`src/rtl/median_pkg.sv`:
```
// Shared types and constants for the streaming 5-tap median filter.
// Holds the controller state encoding, the default sample width and the window length.
package median_pkg;

  localparam int DATA_W_DEFAULT = 6;
  localparam int WIN_LEN        = 5;

  typedef enum logic [1:0] {
    IDLE = 2'd0,
    FILL = 2'd1,
    RUN  = 2'd2
  } state_t;

endpackage

```
`src/rtl/median5.sv`:
```
// Combinational median of five unsigned samples (third smallest), no state.
// This is a 9-comparator sorting network, pruned to the paths that feed the middle output.
module median5 #(
  parameter int DATA_W = 6
) (
  input  logic [4:0][DATA_W-1:0] din,
  output logic [DATA_W-1:0]      med
);

  function automatic logic [DATA_W-1:0] mn(input logic [DATA_W-1:0] a, input logic [DATA_W-1:0] b);
    return (a < b) ? a : b;
  endfunction

  function automatic logic [DATA_W-1:0] mx(input logic [DATA_W-1:0] a, input logic [DATA_W-1:0] b);
    return (a < b) ? b : a;
  endfunction

  logic [DATA_W-1:0] a0, a1, a2, a3, a4;
  logic [DATA_W-1:0] b0, b1, b2, b3, b4;
  logic [DATA_W-1:0] c1, c2, c4;
  logic [DATA_W-1:0] e2, e3;

  // Layers: (0,3)(1,4) / (0,2)(1,3) / (0,1)(2,4) / (1,2)(3,4) / (2,3)
  assign a0 = mn(din[0], din[3]);
  assign a3 = mx(din[0], din[3]);
  assign a1 = mn(din[1], din[4]);
  assign a4 = mx(din[1], din[4]);
  assign a2 = din[2];

  assign b0 = mn(a0, a2);
  assign b2 = mx(a0, a2);
  assign b1 = mn(a1, a3);
  assign b3 = mx(a1, a3);
  assign b4 = a4;

  assign c1 = mx(b0, b1);
  assign c2 = mn(b2, b4);
  assign c4 = mx(b2, b4);

  assign e2 = mx(c1, c2);
  assign e3 = mn(b3, c4);

  assign med = mn(e2, e3);

endmodule

```
`src/rtl/median_stream_ctrl.sv`:
```
// Framed sliding-window median: one median per sample once 5 are held, registered 1 cycle later.
// Backpressure: in_ready = !out_valid || out_ready, no skid buffer; output holds while stalled.
module median_stream_ctrl
  import median_pkg::*;
#(
  parameter int DATA_W = DATA_W_DEFAULT,
  parameter int WIN    = WIN_LEN
) (
  input  logic              clk,
  input  logic              rst_n,
  input  logic              in_valid,
  output logic              in_ready,
  input  logic [DATA_W-1:0] in_num,
  input  logic              in_last,
  output logic              out_valid,
  input  logic              out_ready,
  output logic [DATA_W-1:0] out_num,
  output logic              out_last,
  output logic              short_frame
);

  localparam logic [2:0] CNT_FULL = 3'(WIN);
  localparam logic [2:0] CNT_PRE  = 3'(WIN - 1);

  state_t                        state;
  logic [2:0]                    count;
  // The oldest entry leaves on every shift, so the window is the incoming
  // sample plus the WIN-1 newest held entries; only those need storage.
  logic [WIN-2:0][DATA_W-1:0]    hist;
  logic [WIN-1:0][DATA_W-1:0]    win_nxt;
  logic [DATA_W-1:0]             med;
  logic                          accept;
  logic                          produce;

  assign in_ready = !out_valid || out_ready;
  assign accept   = in_valid && in_ready;
  assign win_nxt  = {hist, in_num};
  assign produce  = accept && ((state == RUN) || (state == FILL && count == CNT_PRE));

  median5 #(.DATA_W(DATA_W)) u_median5 (
    .din (win_nxt),
    .med (med)
  );

  always_ff @(posedge clk or negedge rst_n) begin
    if (!rst_n) begin
      state       <= IDLE;
      count       <= 3'd0;
      hist        <= '0;
      out_valid   <= 1'b0;
      out_num     <= '0;
      out_last    <= 1'b0;
      short_frame <= 1'b0;
    end else begin
      short_frame <= 1'b0;
      if (out_ready) begin
        out_valid <= 1'b0;
      end

      if (accept) begin
        hist <= win_nxt[WIN-2:0];

        if (produce) begin
          out_valid <= 1'b1;
          out_num   <= med;
          out_last  <= in_last;
        end

        if (in_last) begin
          // Frame boundary: forget every held sample so frames never mix.
          state <= IDLE;
          count <= 3'd0;
          hist  <= '0;
          if (!produce) begin
            short_frame <= 1'b1;
          end
        end else begin
          case (state)
            IDLE: begin
              state <= FILL;
              count <= 3'd1;
            end
            FILL: begin
              count <= count + 3'd1;
              if (count == CNT_PRE) begin
                state <= RUN;
              end
            end
            RUN: begin
              count <= CNT_FULL;
            end
            default: begin
              state <= IDLE;
              count <= 3'd0;
            end
          endcase
        end
      end
    end
  end

endmodule

```
`config.mk`:
```
export PLATFORM = ihp-sg13g2
export DESIGN_NAME = median_stream_ctrl
export DESIGN_NICKNAME = d
export VERILOG_FILES = /design/src/rtl/median_pkg.sv /design/src/rtl/median5.sv /design/src/rtl/median_stream_ctrl.sv
export SDC_FILE = /design/constraint.sdc
export NUM_CORES = 1
export LEC_CHECK = 0
export BUFFER_PORTS_ARGS = -buffer_cell sg13g2_buf_2
export CAP_MARGIN = 20
export CORE_MARGIN = 25
export CORE_UTILIZATION = 45
export CTS_CLUSTER_SIZE = 8
export DETAILED_ROUTE_END_ITERATION = 16
export HOLD_SLACK_MARGIN = 0.06
export PLACE_DENSITY = 0.65
export SLEW_MARGIN = 20
export SYNTH_ARGS = -nofsm -noshare
export SYNTH_HDL_FRONTEND = slang
export SYNTH_SLANG_ARGS = --single-unit
export TNS_END_PERCENT = 10
```
`constraint.sdc`:
```
create_clock -name clk -period 5 [get_ports clk]
set_input_delay 0.75 -clock clk [delete_from_list [all_inputs] [get_ports clk]]
set_output_delay 0.75 -clock clk [all_outputs]
set_load 0.02 [all_outputs]
```
---- After elaboration in Yosys (flattened, before gate mapping) ----
Cells that the tools add are included.
W data, S select, Z words.
storage, ports and cells
  bits in registers ....................... 38
  output and inout port bits .............. 10
  word-level logic and storage cells ...... 60
cells by class
  $add $sub $neg .......................... 1
  magnitude comparators ................... 9
  eq/ne operators ......................... 5
  muxes and demuxes ....................... 26
  reduce and logical (&&, ||, !) cells .... 9
operator list
  operator               count
  $mux W6                14
  $lt A6 B6 Y1           9
  $mux W24               1
  $pmux W3 S3            1
  $mux W1                6
  $pmux W2 S3            1
  $mux W2                2
  $add A3 B1 Y3 const B  1
  $eq A3 B3 Y1 const B   1
  $logic_and A1 B1 Y1    3
  $mux W3                1
  $ne A3 B2 Y1 const B   1
  $reduce_and A3 Y1      1
  $eq A2 B1 Y1 const B   1
  $eq A2 B2 Y1 const B   1
  $logic_not A2 Y1       1
  $logic_or A1 B1 Y1     2
  $ne A2 B2 Y1 const B   1
  $reduce_and A2 Y1      1
  $logic_not A1 Y1       1

---- Longest topological paths before layout ----
Gate-level depths: netlist of the first run.
  depth after elaboration ................. 10
  mapped depth ............................ 30
  gate-level depth less buffers ........... 22

---- Hierarchy ----
A second synthesis of the first run with hierarchy kept.
unflattened totals
  cell total of the unflattened synthesis .. 660
  area total of the unflattened synthesis .. 8102.4 µm²
by module, submodules not included
  module              times used  cells an instance  area an instance (µm²)  seq. area each (µm²)
  median5             1           497                5130.4                  0.0
  median_stream_ctrl  1           163                2971.9                  1861.6

---- Least setup slack after synthesis of the first run ----
OpenSTA, ideal clock, no wires.
  kind .................................... input-to-reg
  start ................................... input in_num[4]
  end ..................................... register out_num[1]
  setup time .............................. 122 ps
  data arrival time ....................... 4238 ps
  setup slack ............................. 640 ps
  stages .................................. 29
  buffers on the path ..................... 8
  cells stage by stage .................... buf_2 nand2b_2 nand4_1 a22oi_1 or3_1 buf_8 mux2_2 a221oi_1 buf_2 a21o_2 buf_8 buf_16 nand4_1 a221oi_1 buf_8 nand2b_2 mux2_1 buf_4 nand3_1 a221oi_1 buf_2 or3_2 a221oi_1 nand2b_1 nand4_1 a22oi_1 o21ai_1 mux2_1 mux2_1
on the way
  cells in the longest elaborated chain, start to end .. 10
  elaborated cells between the ends (all ways) .. 20
ends and longest elaborated chain
  item                                    RTL line                      text
  start: declaration                      median_stream_ctrl.sv:13      input logic [DATA_W-1:0] in_num,
  $lt A6 B6 Y1                            median5.sv:11, median5.sv:15
  $mux W6, on equally long branches       median5.sv:11, median5.sv:15
  $lt A6 B6 Y1                            median5.sv:11, median5.sv:15
  $mux W6, on equally long branches       median5.sv:11, median5.sv:15
  $lt A6 B6 Y1, on equally long branches  median5.sv:15, median5.sv:11
  $mux W6, on equally long branches       median5.sv:15, median5.sv:11
  $lt A6 B6 Y1, on equally long branches  median5.sv:15, median5.sv:11
  $mux W6, on equally long branches       median5.sv:15, median5.sv:11
  $lt A6 B6 Y1                            median5.sv:11                 return (a < b) ? a : b;
  $mux W6 (*)                             median5.sv:11
  end signal: assignment                  median_stream_ctrl.sv:65      out_num <= med;
  end: declaration                        median_stream_ctrl.sv:17      output logic [DATA_W-1:0] out_num,
Mark *: on every way between the ends. The rest lies on a longest branch, timed or not.
A chain may end at the register's enable or synchronous reset.

---- Final worst setup path of the first run ----
  start ................................... input in_num[1]
  end ..................................... register out_num[1]
The elaborated chain is that of the path after synthesis.

==> metrics.md, run 1 <==
| Metric | Value |
|---|---|
| Outcome | `finished clean` |
| Routed Antenna Nets | `0` |
| Startpoint Class | `primary input` |
| Max-fanout violation count | `0` |
| Pwr dens | `150 nW/um^2` |
| Vias | `5418` |
| Placed Instances | `719` |
| Achievable clock frequency | `0.207 GHz` |
| Peak supply drop | `0.00379 V` |
| Hold Startpoint | `out_num[4]` |
| Worst relative slew slack | `84.3%` |
| Number of max-cap violations | `0` |
| Die H | `189 microns` |
| Clock sink total | `38` |
| Worst Setup End Kind | `flip-flop` |
| Pins Over Slew Limit | `0` |
| Metal4 Use GR | `0.111%` |
| Reg2reg start | `hist[16]` |
| Synth top area cells | `dfrbpq_1, o21ai_1, mux2_1` |
| Drt drc | `0` |
| Worst Setup Slack, final | `0.166 ns` |
| Endpoints failing setup | `0` |
| H-Tree Depth | `3` |
| Setup CP Type | `primary input to flip-flop` |
| Diode count | `0` |
| CP required | `5.05 ns` |
| IO Count | `21` |
| Worst Clk Skew | `0.00210 ns` |
| Final min period | `4.83 ns` |
| Synthesized netlist cell count | `710` |
| CTS buffer count | `9` |
| Die area | `35900 sq um` |
| Global routing's busiest layer | `Metal2` |
| Max Buffers Root-to-Sink | `2` |
| Final WL | `20100 microns` |
| Routed vias/inst | `7.26` |
| Leakage | `0.655 uW` |
| Max incr delay on CP | `0.23 ns` |
| Core Rows | `36` |
| Syn nets | `721` |
| R2R Setup Slk | `0.51 ns` |
| Tcrit/Tclk final | `96.7%` |
| WHS Path Cells | `2` |
| CP max stage cell | `o21ai_1` |
| Count leader, synth | `o21ai_1` |
| HP Class | `flip-flop to flip-flop` |
| GR Util Metal2 | `18.5%` |
| Routed length per instance | `27.0 microns` |
| FF-to-FF path depth | `29` |
| Seq/Total Area, Yosys | `21.3%` |
| Reg2Reg Capture Point | `out_num[1]` |
| Cell area after layout | `8860 sq um` |
| GRT Resource Usage Total | `7.43%` |
| CTS tree | `done` |
| Layout fillers | `1206` |
| Most frequent cells after synthesis | `o21ai_1, nand2_1, a21oi_1, nor2_1, dfrbpq_1` |
| Crit path from | `in_num[1]` |
| PortBufs | `20` |
| Antenna violations before repair | `0` |
| Most common cell on crit path | `a221oi_1` |
| Fin nets | `757` |
| Placed cell area | `8500 sq um` |
| Post-DP HPWL | `16200 microns` |
| #FFs+latches synth | `38` |
| Synth top area share | `21.3%` |
| Post-Place Setup Slack | `-0.0207 ns` |
| Initial core utilization | `46.3%` |
| Final hold violations | `0` |
| # Taps | `0` |
| Netlist cell types | `39` |
| Ys flop type | `dfrbpq_1` |
| First-pass GRT wire length | `32000 microns` |
| Worst Tran Pin Value | `0.393 ns` |
| Overflow after GRT | `0` |
| Global-route Metal3 utilization | `11.8%` |
| Root buf cell | `buf_8` |
| Post-Synthesis Cell Area | `8750 sq um` |
| DRT Pass-1 Iters | `5` |
| Largest net degree at the start of global routing | `9` |
| Maximum fanout along the worst path | `8` |
| Worst Path Arrival | `4.89 ns` |
| Finished Layout Cells | `746` |
| Gpl congestion | `0.539` |
| Worst skew pair latency | `0.17 ns` |
| Synth warnings | `1` |
| Fraction of layout cells with a size suffix above 1 | `8.31%` |
| Final setup TNS | `0 ns` |
| Number of global-route vias before repair | `5021` |
| Leading area contributor after synthesis | `dfrbpq_1` |
| Area delta synth->final | `1.29%` |
| Worst-path clk slew | `0.03 ns` |
| Post-synthesis average cell area | `12.3 sq um` |
| Crit path to | `out_num[1]` |
| Die width | `189 microns` |
| Core ar. | `18900 sq um` |
| Iteration-0 DRC Markers | `422` |
-- what timing repair did --
item                                    in CTS  in global routing
hold buffers                                 0                  0
endpoints found under the setup margin       0                  3
setup buffers                                0                 16
gates resized for setup                      0                  2
hold endpoints to repair                     0                  0
-- cell families (layout without fill, tap and decap cells) --
family                 count (synthesis)  count (layout)  share of synthesized area, %
flip-flops                            38              38                          21.3
AND/OR/NAND/NOR                      307             307                          32.1
multiplexers                          34              34                          7.13
AO/OA/AOI/OAI                        229             229                          27.6
buffers and inverters                102             138                          11.9
-- registers in the layout (all words and copies together) (netlist names) --
signal and cells:
hist 24, count 3, out_valid 1, short_frame 1, out_last 1, state 2, out_num 6
-- layer usage --
metal / routed length [microns] / part of all wire [%] / vias up
Metal1: - / - / 2639
Metal2: 9570 / 48 / 2497
Metal3: 9000 / 45 / 279
Metal4: 1520 / 7.6 / 3
Metal5: 37 / 0.18 / -
-- through the flow --
step	hold WS (ns)	util, %	total power (uW)
detailed placement	0.278	45.1	1080
global placement	0.273	45.1	1060
CTS	0.286	46.2	1300
finish	0.280	46.9	1330
floorplan	0.263	-	995
global route	0.313	46.9	1410
-- critical path, delay by kind of cell --
kind	cells	cell delay [ns]
multiplexers	3	0.52
buffers and inverters	8	1.02
AND/OR/NAND/NOR	9	1.27
AO/OA/AOI/OAI	9	1.35
-- worst min-delay path by stage --
stage | slack (ns) | to
6_report | 0.28 | out_num[4]
2_1_floorplan | 0.26 | count[2]
3_5_place_dp | 0.28 | out_num[4]
5_1_grt | 0.31 | out_num[2]
4_1_cts | 0.29 | out_num[4]
3_3_place_gp | 0.27 | out_num[4]
-- layout by cell type, fill, tap and decap left out, drive strengths merged --
master,n
nand2b,30
nand3b,21
nand4,11
a22oi,26
dfrbpq,38
nand3,25
nand2,64
and3,8
or4,2
nor2b,20
or2,9
a21o,29
nor3,27
inv,37
and4,4
and2,16
nor4,10
o21ai,89
or3,7
nor2,53
a21oi,55
mux2,34
a221oi,30
buf,101
-- power by group --
part / internal [uW] / switching [uW]
Sequential: 434 / 14.0
Clock: 133 / 82.3
Combinational: 283 / 381
-- layout make-up --
cell class / instances / area [sq um] / share of cell area, %
Inverter: 35 / 203 / 2.29
Sequential cell: 38 / 1860 / 21.0
Clock buffer: 9 / 212 / 2.40
Clock inverter: 2 / 10.9 / 0.123
Multi-Input combinational cell: 570 / 5850 / 66.0
Timing Repair Buffer: 92 / 724 / 8.17
(Power assumes the default switching activity.)
==> inputs of run 2 (changes only) <==
--- a/config.mk
+++ b/config.mk
@@ -7,12 +7,14 @@
 export LEC_CHECK = 0
 export BUFFER_PORTS_ARGS = -buffer_cell sg13g2_buf_2
 export CAP_MARGIN = 20
+export CELL_PAD_IN_SITES_DETAIL_PLACEMENT = 1
+export CELL_PAD_IN_SITES_GLOBAL_PLACEMENT = 1
 export CORE_MARGIN = 25
 export CORE_UTILIZATION = 45
 export CTS_CLUSTER_SIZE = 8
 export DETAILED_ROUTE_END_ITERATION = 16
 export HOLD_SLACK_MARGIN = 0.06
-export PLACE_DENSITY = 0.65
+export PLACE_DENSITY = 0.8
 export SLEW_MARGIN = 20
 export SYNTH_ARGS = -nofsm -noshare
 export SYNTH_HDL_FRONTEND = slang
==> constraint.sdc (replaced) <==
create_clock -name clk -period 5 [get_ports clk]
set_input_delay 0.75 -clock clk [delete_from_list [all_inputs] [get_ports clk]]
set_output_delay 0.75 -clock clk [all_outputs]
set_load 0.05 [all_outputs]
==> run 2 against run 1 <==
  * Clock skew is essentially flat
  * Routed wire length is 13% higher
  * Sequential power about the same
  * Flip-flop and latch count is the same
  * Die area is the same
  * Sequential share of layout area decreased by 0.13 points
  * Register-to-register slack barely moved
  * Critical path depth increased by 1
  * Largest cell class unchanged
==> metrics.md, run 2 (synthesis gave the netlist of run 1 again) <==
| Metric | Value |
|---|---|
| Gpl congestion | `0.539 (about the same)` |
| Routed wl Metal3 | `9880 microns (+9.8%)` |
| Tcrit/Tclk final | `96.4% (-0.30 points)` |
| Hold_buf cts | `0 (unchanged)` |
| Startpoint Class | `primary input` |
| WL Metal2 | `11200 microns (+17%)` |
| Iteration-0 DRC Markers | `559 (+32%)` |
| First-pass GRT wire length | `35900 microns (+12%)` |
| Largest net degree at the start of global routing | `9 (unchanged)` |
| Endpoints failing setup | `0 (unchanged)` |
| Number of max-cap violations | `0 (unchanged)` |
| Root buf cell | `buf_8` |
| Layout fillers | `1450 (+20%)` |
| Setup CP Type | `primary input to flip-flop` |
| Drt drc | `0 (unchanged)` |
| CP max stage cell | `or3_1` |
| # Taps | `0 (unchanged)` |
| Outcome | `finished clean` |
| Top Metal Used | `Metal5` |
| WHS Path Cells | `2 (unchanged)` |
| Max-fanout violation count | `0 (unchanged)` |
| Max incr delay on CP | `0.23 ns (about the same)` |
| CP required | `5.05 ns (about the same)` |
| HP Class | `flip-flop to flip-flop` |
| GRT Resource Usage Total | `8.35% (+0.92 points)` |
| Routed length per instance | `30.2 microns (+12%)` |
| Overflow after GRT | `0 (unchanged)` |
| Worst Path Arrival | `4.87 ns (-0.02 ns)` |
| Maximum fanout along the worst path | `8 (unchanged)` |
| Clock sink total | `38 (unchanged)` |
| Number of global-route vias before repair | `5380 (+7.1%)` |
| Initial core utilization | `46.3% (unchanged)` |
| Most frequent cells in the layout | `o21ai_1, buf_1, nand2_1` |
| Final hold violations | `0 (unchanged)` |
| Worst-path clk slew | `0.03 ns (about the same)` |
| DRT Pass-1 Iters | `5 (unchanged)` |
| Final min period | `4.82 ns (-0.0149 ns)` |
| Core Rows | `36 (unchanged)` |
| Post-DP HPWL | `18500 microns (+14%)` |
| Finished Layout Cells | `750 (+0.54%)` |
| Fraction of layout cells with a size suffix above 1 | `9.07% (+0.76 points)` |
| Worst Tran Pin Value | `0.312 ns (-0.0812 ns)` |
| Worst skew pair latency | `0.17 ns (about the same)` |
| FF-to-FF path depth | `29 (unchanged)` |
| Most common cell on crit path | `a221oi_1` |
| Fin nets | `761 (+0.53%)` |
| Vias | `5561 (+2.6%)` |
| Achievable clock frequency | `0.207 GHz (+0.31%)` |
| Worst relative slew slack | `87.6% (+3.2 points)` |
| CTS buffer count | `9 (unchanged)` |
| Hold slack | `0.280 ns (-0.000522 ns)` |
| Pins Over Slew Limit | `0 (unchanged)` |
| H-Tree Depth | `3 (unchanged)` |
| Metal4 wire length | `1620 microns (+6.5%)` |
| CTS tree | `done` |
| Worst Clk Skew | `0.00223 ns (+0.000135 ns)` |
| Die area | `35900 sq um (unchanged)` |
| PortBufs | `20 (unchanged)` |
| Pwr dens | `154 nW/um^2 (+3.0%)` |
| Commonest non-fill, non-tap cell in the layout | `o21ai_1` |
| Max reg flops | `24 (unchanged)` |
| Diode count | `0 (unchanged)` |
| Leakage | `0.578 uW (-12%)` |
| Placed Instances | `721 (+0.28%)` |
| Design Power | `1380 uW (+3.6%)` |
| Top flop regs | `hist x24, out_num x6, count x3` |
| Peak supply drop | `0.00234 V (-38%)` |
| Core ar. | `18900 sq um (unchanged)` |
| Die width | `189 microns (unchanged)` |
| Max Buffers Root-to-Sink | `2 (unchanged)` |
| Worst Setup End Kind | `flip-flop` |
| IO Count | `21 (unchanged)` |
| Final WL | `22700 microns (+13%)` |
| Largest register by flop count | `hist` |
| Routed Antenna Nets | `0 (unchanged)` |
| Routed vias/inst | `7.41 (+2.1%)` |
| Die H | `189 microns (unchanged)` |
| Area delta synth->final | `1.91%` |
| Antenna violations before repair | `0 (unchanged)` |
[run 2: changes by cell type in the layout (fill, tap and decap cells not counted), sizes merged]
cell  delta
buf      +4
[run 2: critical path: cells and delay by family]
kind	cells	cell delay, ns
buf+inv	9	1.02
compound gates	12	1.64
simple gates	6	0.96
mux	3	0.53
[run 2: final cells by class]
cell class                      count  area [sq um]  share of cell area [%]
Clock inverter                      2          10.9                   0.122
Multi-Input combinational cell    570          5870                    65.8
Clock buffer                        9           212                    2.38
Sequential cell                    38          1860                    20.9
Timing Repair Buffer               96           758                    8.51
Inverter                           35           203                    2.28
[run 2: metal layers]
layer   vias to the layer above  global-route usage, %
Metal1                     2657                      -
Metal2                     2620                   21.4
Metal3                      277                   12.8
Metal4                        7                  0.160
Metal5                        -                      0
[run 2: final timing paths]
kind / start / end / slack (ns)
worst max-delay path: in_num[1] / out_num[0] / 0.18
worst min-delay path: out_num[4] / out_num[4] / 0.28
worst max register to register: hist[14] / out_num[0] / 0.51
worst min register to register: out_num[4] / out_num[4] / 0.28
max in group asynchronous: rst_n / out_num[3] / 3.25
min in group asynchronous: rst_n / hist[7] / 0.81
[run 2: repair_timing]
action | 4_1_cts | 5_1_grt
endpoints found under the setup margin | 0 | 3
gates resized for setup | 0 | 7
endpoints found under the hold margin | 0 | 0
setup buffers | 0 | 18
[run 2: report_power, final]
group	total (uW)	switching, uW	internal, uW
Combinational	708	416	292
Sequential	449	14.6	434
Clock	219	85.2	133
[run 2: per-stage QoR]
| stage | setup slack, ns | TNS [ns] | util (%) | instance area, sq um |
|---|---|---|---|---|
| after floorplan | 0.638 | 0 | - | 8750 |
| after global placement | 0.181 | 0 | 45.1 | 8520 |
| after detailed placement | -0.0576 | -0.107 | 45.1 | 8520 |
| after CTS | 0.118 | 0 | 46.3 | 8740 |
| after global routing | -0.0748 | -0.191 | 47.2 | 8920 |
| final | 0.180 | 0 | 47.2 | 8920 |
==> inputs of run 3 (changes only) <==
--- a/config.mk
+++ b/config.mk
@@ -14,9 +14,11 @@
 export CTS_CLUSTER_SIZE = 8
 export DETAILED_ROUTE_END_ITERATION = 16
 export HOLD_SLACK_MARGIN = 0.06
-export PLACE_DENSITY = 0.8
+export PLACE_DENSITY = 0.81
+export RECOVER_POWER = 25
 export SLEW_MARGIN = 20
 export SYNTH_ARGS = -nofsm -noshare
 export SYNTH_HDL_FRONTEND = slang
+export SYNTH_HIERARCHICAL = 1
 export SYNTH_SLANG_ARGS = --single-unit
 export TNS_END_PERCENT = 10
==> run 3 against run 2 <==
  * Fmax grew 1.6%
  * Count of clock-buffer cells in the layout is the same
  * Via count shrank 12%
  * Design area shrank 6.3%
  * Critical path type unchanged
  * Largest power group unchanged
==> metrics.md, run 3 <==
| Metric | Value |
|---|---|
| Final hold violations | `0 (unchanged)` |
| P_sw | `408 uW (-21%)` |
| Drt drc | `0 (unchanged)` |
| Clock power frac | `12.9% (-3.0 points)` |
| Post-CTS setup buffer count | `0 (unchanged)` |
| Worst Clk Skew | `0.0107 ns (+0.00847 ns)` |
| Hold_buf cts | `0 (unchanged)` |
| Vias | `4918 (-12%)` |
| Synth top area share | `23.0% (+1.7 points)` |
| Final setup TNS | `0 ns (unchanged)` |
| CP max stage cell | `a221oi_1` |
| Gpl congestion | `0.479 (-11%)` |
| Syn nets | `671 (-6.9%)` |
| Most frequent cells in the layout | `nand2_1, o21ai_1, mux2_1` |
| Die width | `184 microns (-2.8%)` |
| Top flop regs | `hist x24, out_num x6, count x3` |
| FF-to-FF path depth | `24 (-17%)` |
| Ys flop type | `dfrbpq_1` |
| Achievable clock frequency | `0.211 GHz (+1.6%)` |
| DRT Pass-1 Iters | `5 (unchanged)` |
| HP Class | `flip-flop to flip-flop` |
| Post-synthesis average cell area | `12.3 sq um (-0.37%)` |
| Outcome | `finished clean` |
| CTS tree | `done` |
| WHS Path Cells | `2 (unchanged)` |
| Most common cell on crit path | `a221oi_1` |
| Logic pwr share | `48.2% (-3.3 points)` |
| Buffer and inverter count on the worst path | `5 (-4)` |
| Synth top area cells | `dfrbpq_1, mux2_1, o21ai_1` |
| Max incr delay on CP | `0.35 ns (+0.12 ns)` |
| GRT Resource Usage Total | `8.09% (-0.26 points)` |
| Root buf cell | `buf_4` |
| Diode count | `0 (unchanged)` |
| PortBufs | `20 (unchanged)` |
| Pins Over Slew Limit | `0 (unchanged)` |
| Number of max-cap violations | `0 (unchanged)` |
| Routed vias/inst | `7.05 (-5.0%)` |
| Initial core utilization | `45.9% (-0.45 points)` |
| Count leader, synth | `nand2_1` |
| Switching Fraction | `35.6% (-1.9 points)` |
| Final min period | `4.74 ns (-0.0765 ns)` |
| Die H | `184 microns (-2.8%)` |
| Post-Synthesis Cell Area | `8100 sq um (-7.4%)` |
| R2R Setup Slk | `0.57 ns (+0.06 ns)` |
| Worst skew pair latency | `0.23 ns (+0.06 ns)` |
| Post-cts sizing count | `0 (unchanged)` |
| Reg2Reg Capture Point | `out_num[1]` |
| Hold Startpoint | `hist[16]` |
| First-pass GRT wire length | `32300 microns (-10%)` |
| Sequential share of power | `39.0% (+6.4 points)` |
| Max Buffers Root-to-Sink | `2 (unchanged)` |
| Area of the multi-input gates | `5550 sq um (-5.4%)` |
| Layout fillers | `1334 (-8.0%)` |
| Hold slack | `0.301 ns (+0.0209 ns)` |
| Die area | `33900 sq um (-5.5%)` |
| Internal power | `736 uW (-14%)` |
| Register Area | `1860 sq um (unchanged)` |
| Fraction of layout cells with a size suffix above 1 | `6.88% (-2.2 points)` |
| Peak supply drop | `0.00143 V (-39%)` |
| Endpoints failing setup | `0 (unchanged)` |
| Post-DP HPWL | `16600 microns (-10%)` |
| Leading area contributor after synthesis | `dfrbpq_1` |
| Iteration-0 DRC Markers | `383 (-31%)` |
| Max-fanout violation count | `0 (unchanged)` |
| Tcrit/Tclk final | `94.9% (-1.5 points)` |
| Reg2reg start | `hist[14]` |
| CTS buffer count | `9 (unchanged)` |
| Startpoint Class | `primary input` |
| Pwr dens | `137 nW/um^2 (-11%)` |
| Largest register by flop count | `hist` |
| Max reg flops | `24 (unchanged)` |
| # Taps | `0 (unchanged)` |
| IO Count | `21 (unchanged)` |
| RSZ-0062 raised after global routing | `no` |
| Area delta synth->final | `3.07%` |
| Maximum fanout along the worst path | `7 (-1)` |
| Delay-heaviest family, CP | `compound AO/OA/AOI/OAI gates` |
| Hold endpoint | `hist[16]` |
| Synth warnings | `4 (+3)` |
| Netlist cell types | `34 (-13%)` |
| Worst Tran Pin Value | `0.519 ns (+0.207 ns)` |
| Most frequent cells after synthesis | `nand2_1, o21ai_1, mux2_1` |
| Number of global-route vias before repair | `4897 (-9.0%)` |
| H-Tree Depth | `3 (unchanged)` |
| Antenna violations before repair | `0 (unchanged)` |
| Worst Path Arrival | `4.85 ns (-0.02 ns)` |
| Overflow after GRT | `0 (unchanged)` |
| #FFs+latches synth | `38 (unchanged)` |
| Core ar. | `17700 sq um (-6.5%)` |
| Clock sink total | `38 (unchanged)` |
| Commonest non-fill, non-tap cell in the layout | `nand2_1` |
| Final WL | `20300 microns (-10%)` |
| Core Rows | `35 (-2.8%)` |
| Worst Setup End Kind | `flip-flop` |
| Leakage | `0.539 uW (-6.7%)` |
| Fin nets | `709 (-6.8%)` |
| Routed Antenna Nets | `0 (unchanged)` |
| Synthesized netlist cell count | `660 (-7.0%)` |
| Seq/Total Area, Yosys | `23.0% (+1.7 points)` |
| Routed length per instance | `29.1 microns (-3.6%)` |
| CP required | `5.11 ns (+0.06 ns)` |
| Worst relative slew slack | `79.3% (-8.3 points)` |
| Worst-path clk slew | `0.04 ns (about the same)` |
| Setup CP Type | `primary input to flip-flop` |
| Largest net degree at the start of global routing | `9 (unchanged)` |
run 3: changes by cell type after synthesis, moves of 7 or more:
cell / delta
nor2b_1: -12
nand3b_1: -15
nor3_1: -11
mux2_1: +30
buf_4: -8
buf_1: -7
nor2_1: +7
a221oi_1: -8
nand3_1: -8
inv_1: +8
buf_8: -9
a21o_1: -15
nand2_1: +29
o21ai_1: -7
run 3: layout make-up:
type                    instances  share of cell area, %
multi-input cells             536                   66.5
flip-flops and latches         38                   22.3
repair buffers                 75                   7.04
inverters                      38                   2.48
clock buffers                   9                   1.56
clock inverters                 2                  0.130
run 3: power groups by stage:
| stage | registers [uW] | logic [uW] | clock network (uW) |
|---|---|---|---|
| finish | 446 | 551 | 147 |
| CTS | 446 | 530 | 151 |
| floorplan | 455 | 418 | 0 |
| detailed placement | 452 | 528 | 0 |
| global route | 448 | 602 | 164 |
| global placement | 450 | 508 | 0 |
run 3: tightest hold or removal path, delay by kind of cell (launching register included):
family / cells / cell delay (ns)
flops: 1 / 0.19
compound gates: 1 / 0.04
simple gates: 1 / 0.04
run 3: worst max path at each step:
stage	from	endpoint	slack, ns	depth (start not counted)
floorplan	in_num[2]	out_num[3]	1.04	24
global placement	in_num[0]	out_num[1]	-0.02	22
detailed placement	in_num[0]	out_num[3]	-0.20	21
CTS	in_num[0]	out_num[3]	0.04	21
global route	in_num[0]	out_num[1]	0.02	25
finish	in_num[0]	out_num[1]	0.26	25
run 3: logic make-up (layout without fill, tap and decap cells):
family,Yosys count,count (layout),share of synthesized area (%)
AO/OA/AOI/OAI,187,187,23.6
multiplexers,63,63,14.2
buffers and inverters,86,124,8.33
flip-flops,38,38,23.0
AND/OR/NAND/NOR,286,286,30.9
run 3: per-stage QoR:
| step | total power [uW] | area (sq um) | util, % | std cells | setup WS, ns |
|---|---|---|---|---|---|
| finish | 1140 | 8350 | 47.3 | 698 | 0.257 |
| global route | 1210 | 8350 | 47.3 | 698 | 0.0200 |
| CTS | 1130 | 8320 | 47.1 | 692 | 0.0400 |
| detailed placement | 980 | 8170 | 46.3 | 681 | -0.203 |
| global placement | 958 | 8170 | 46.3 | 681 | -0.0159 |
| floorplan | 873 | 8100 | - | 660 | 1.04 |
run 3: routing by layer:
| layer | global-route usage (%) | wire [microns] | vias up |
|---|---|---|---|
| Metal1 | - | - | 2425 |
| Metal2 | 21.1 | 10500 | 2307 |
| Metal3 | 12.1 | 8620 | 186 |
| Metal4 | 0.186 | 1200 | 0 |
| Metal5 | 0 | 0 | - |
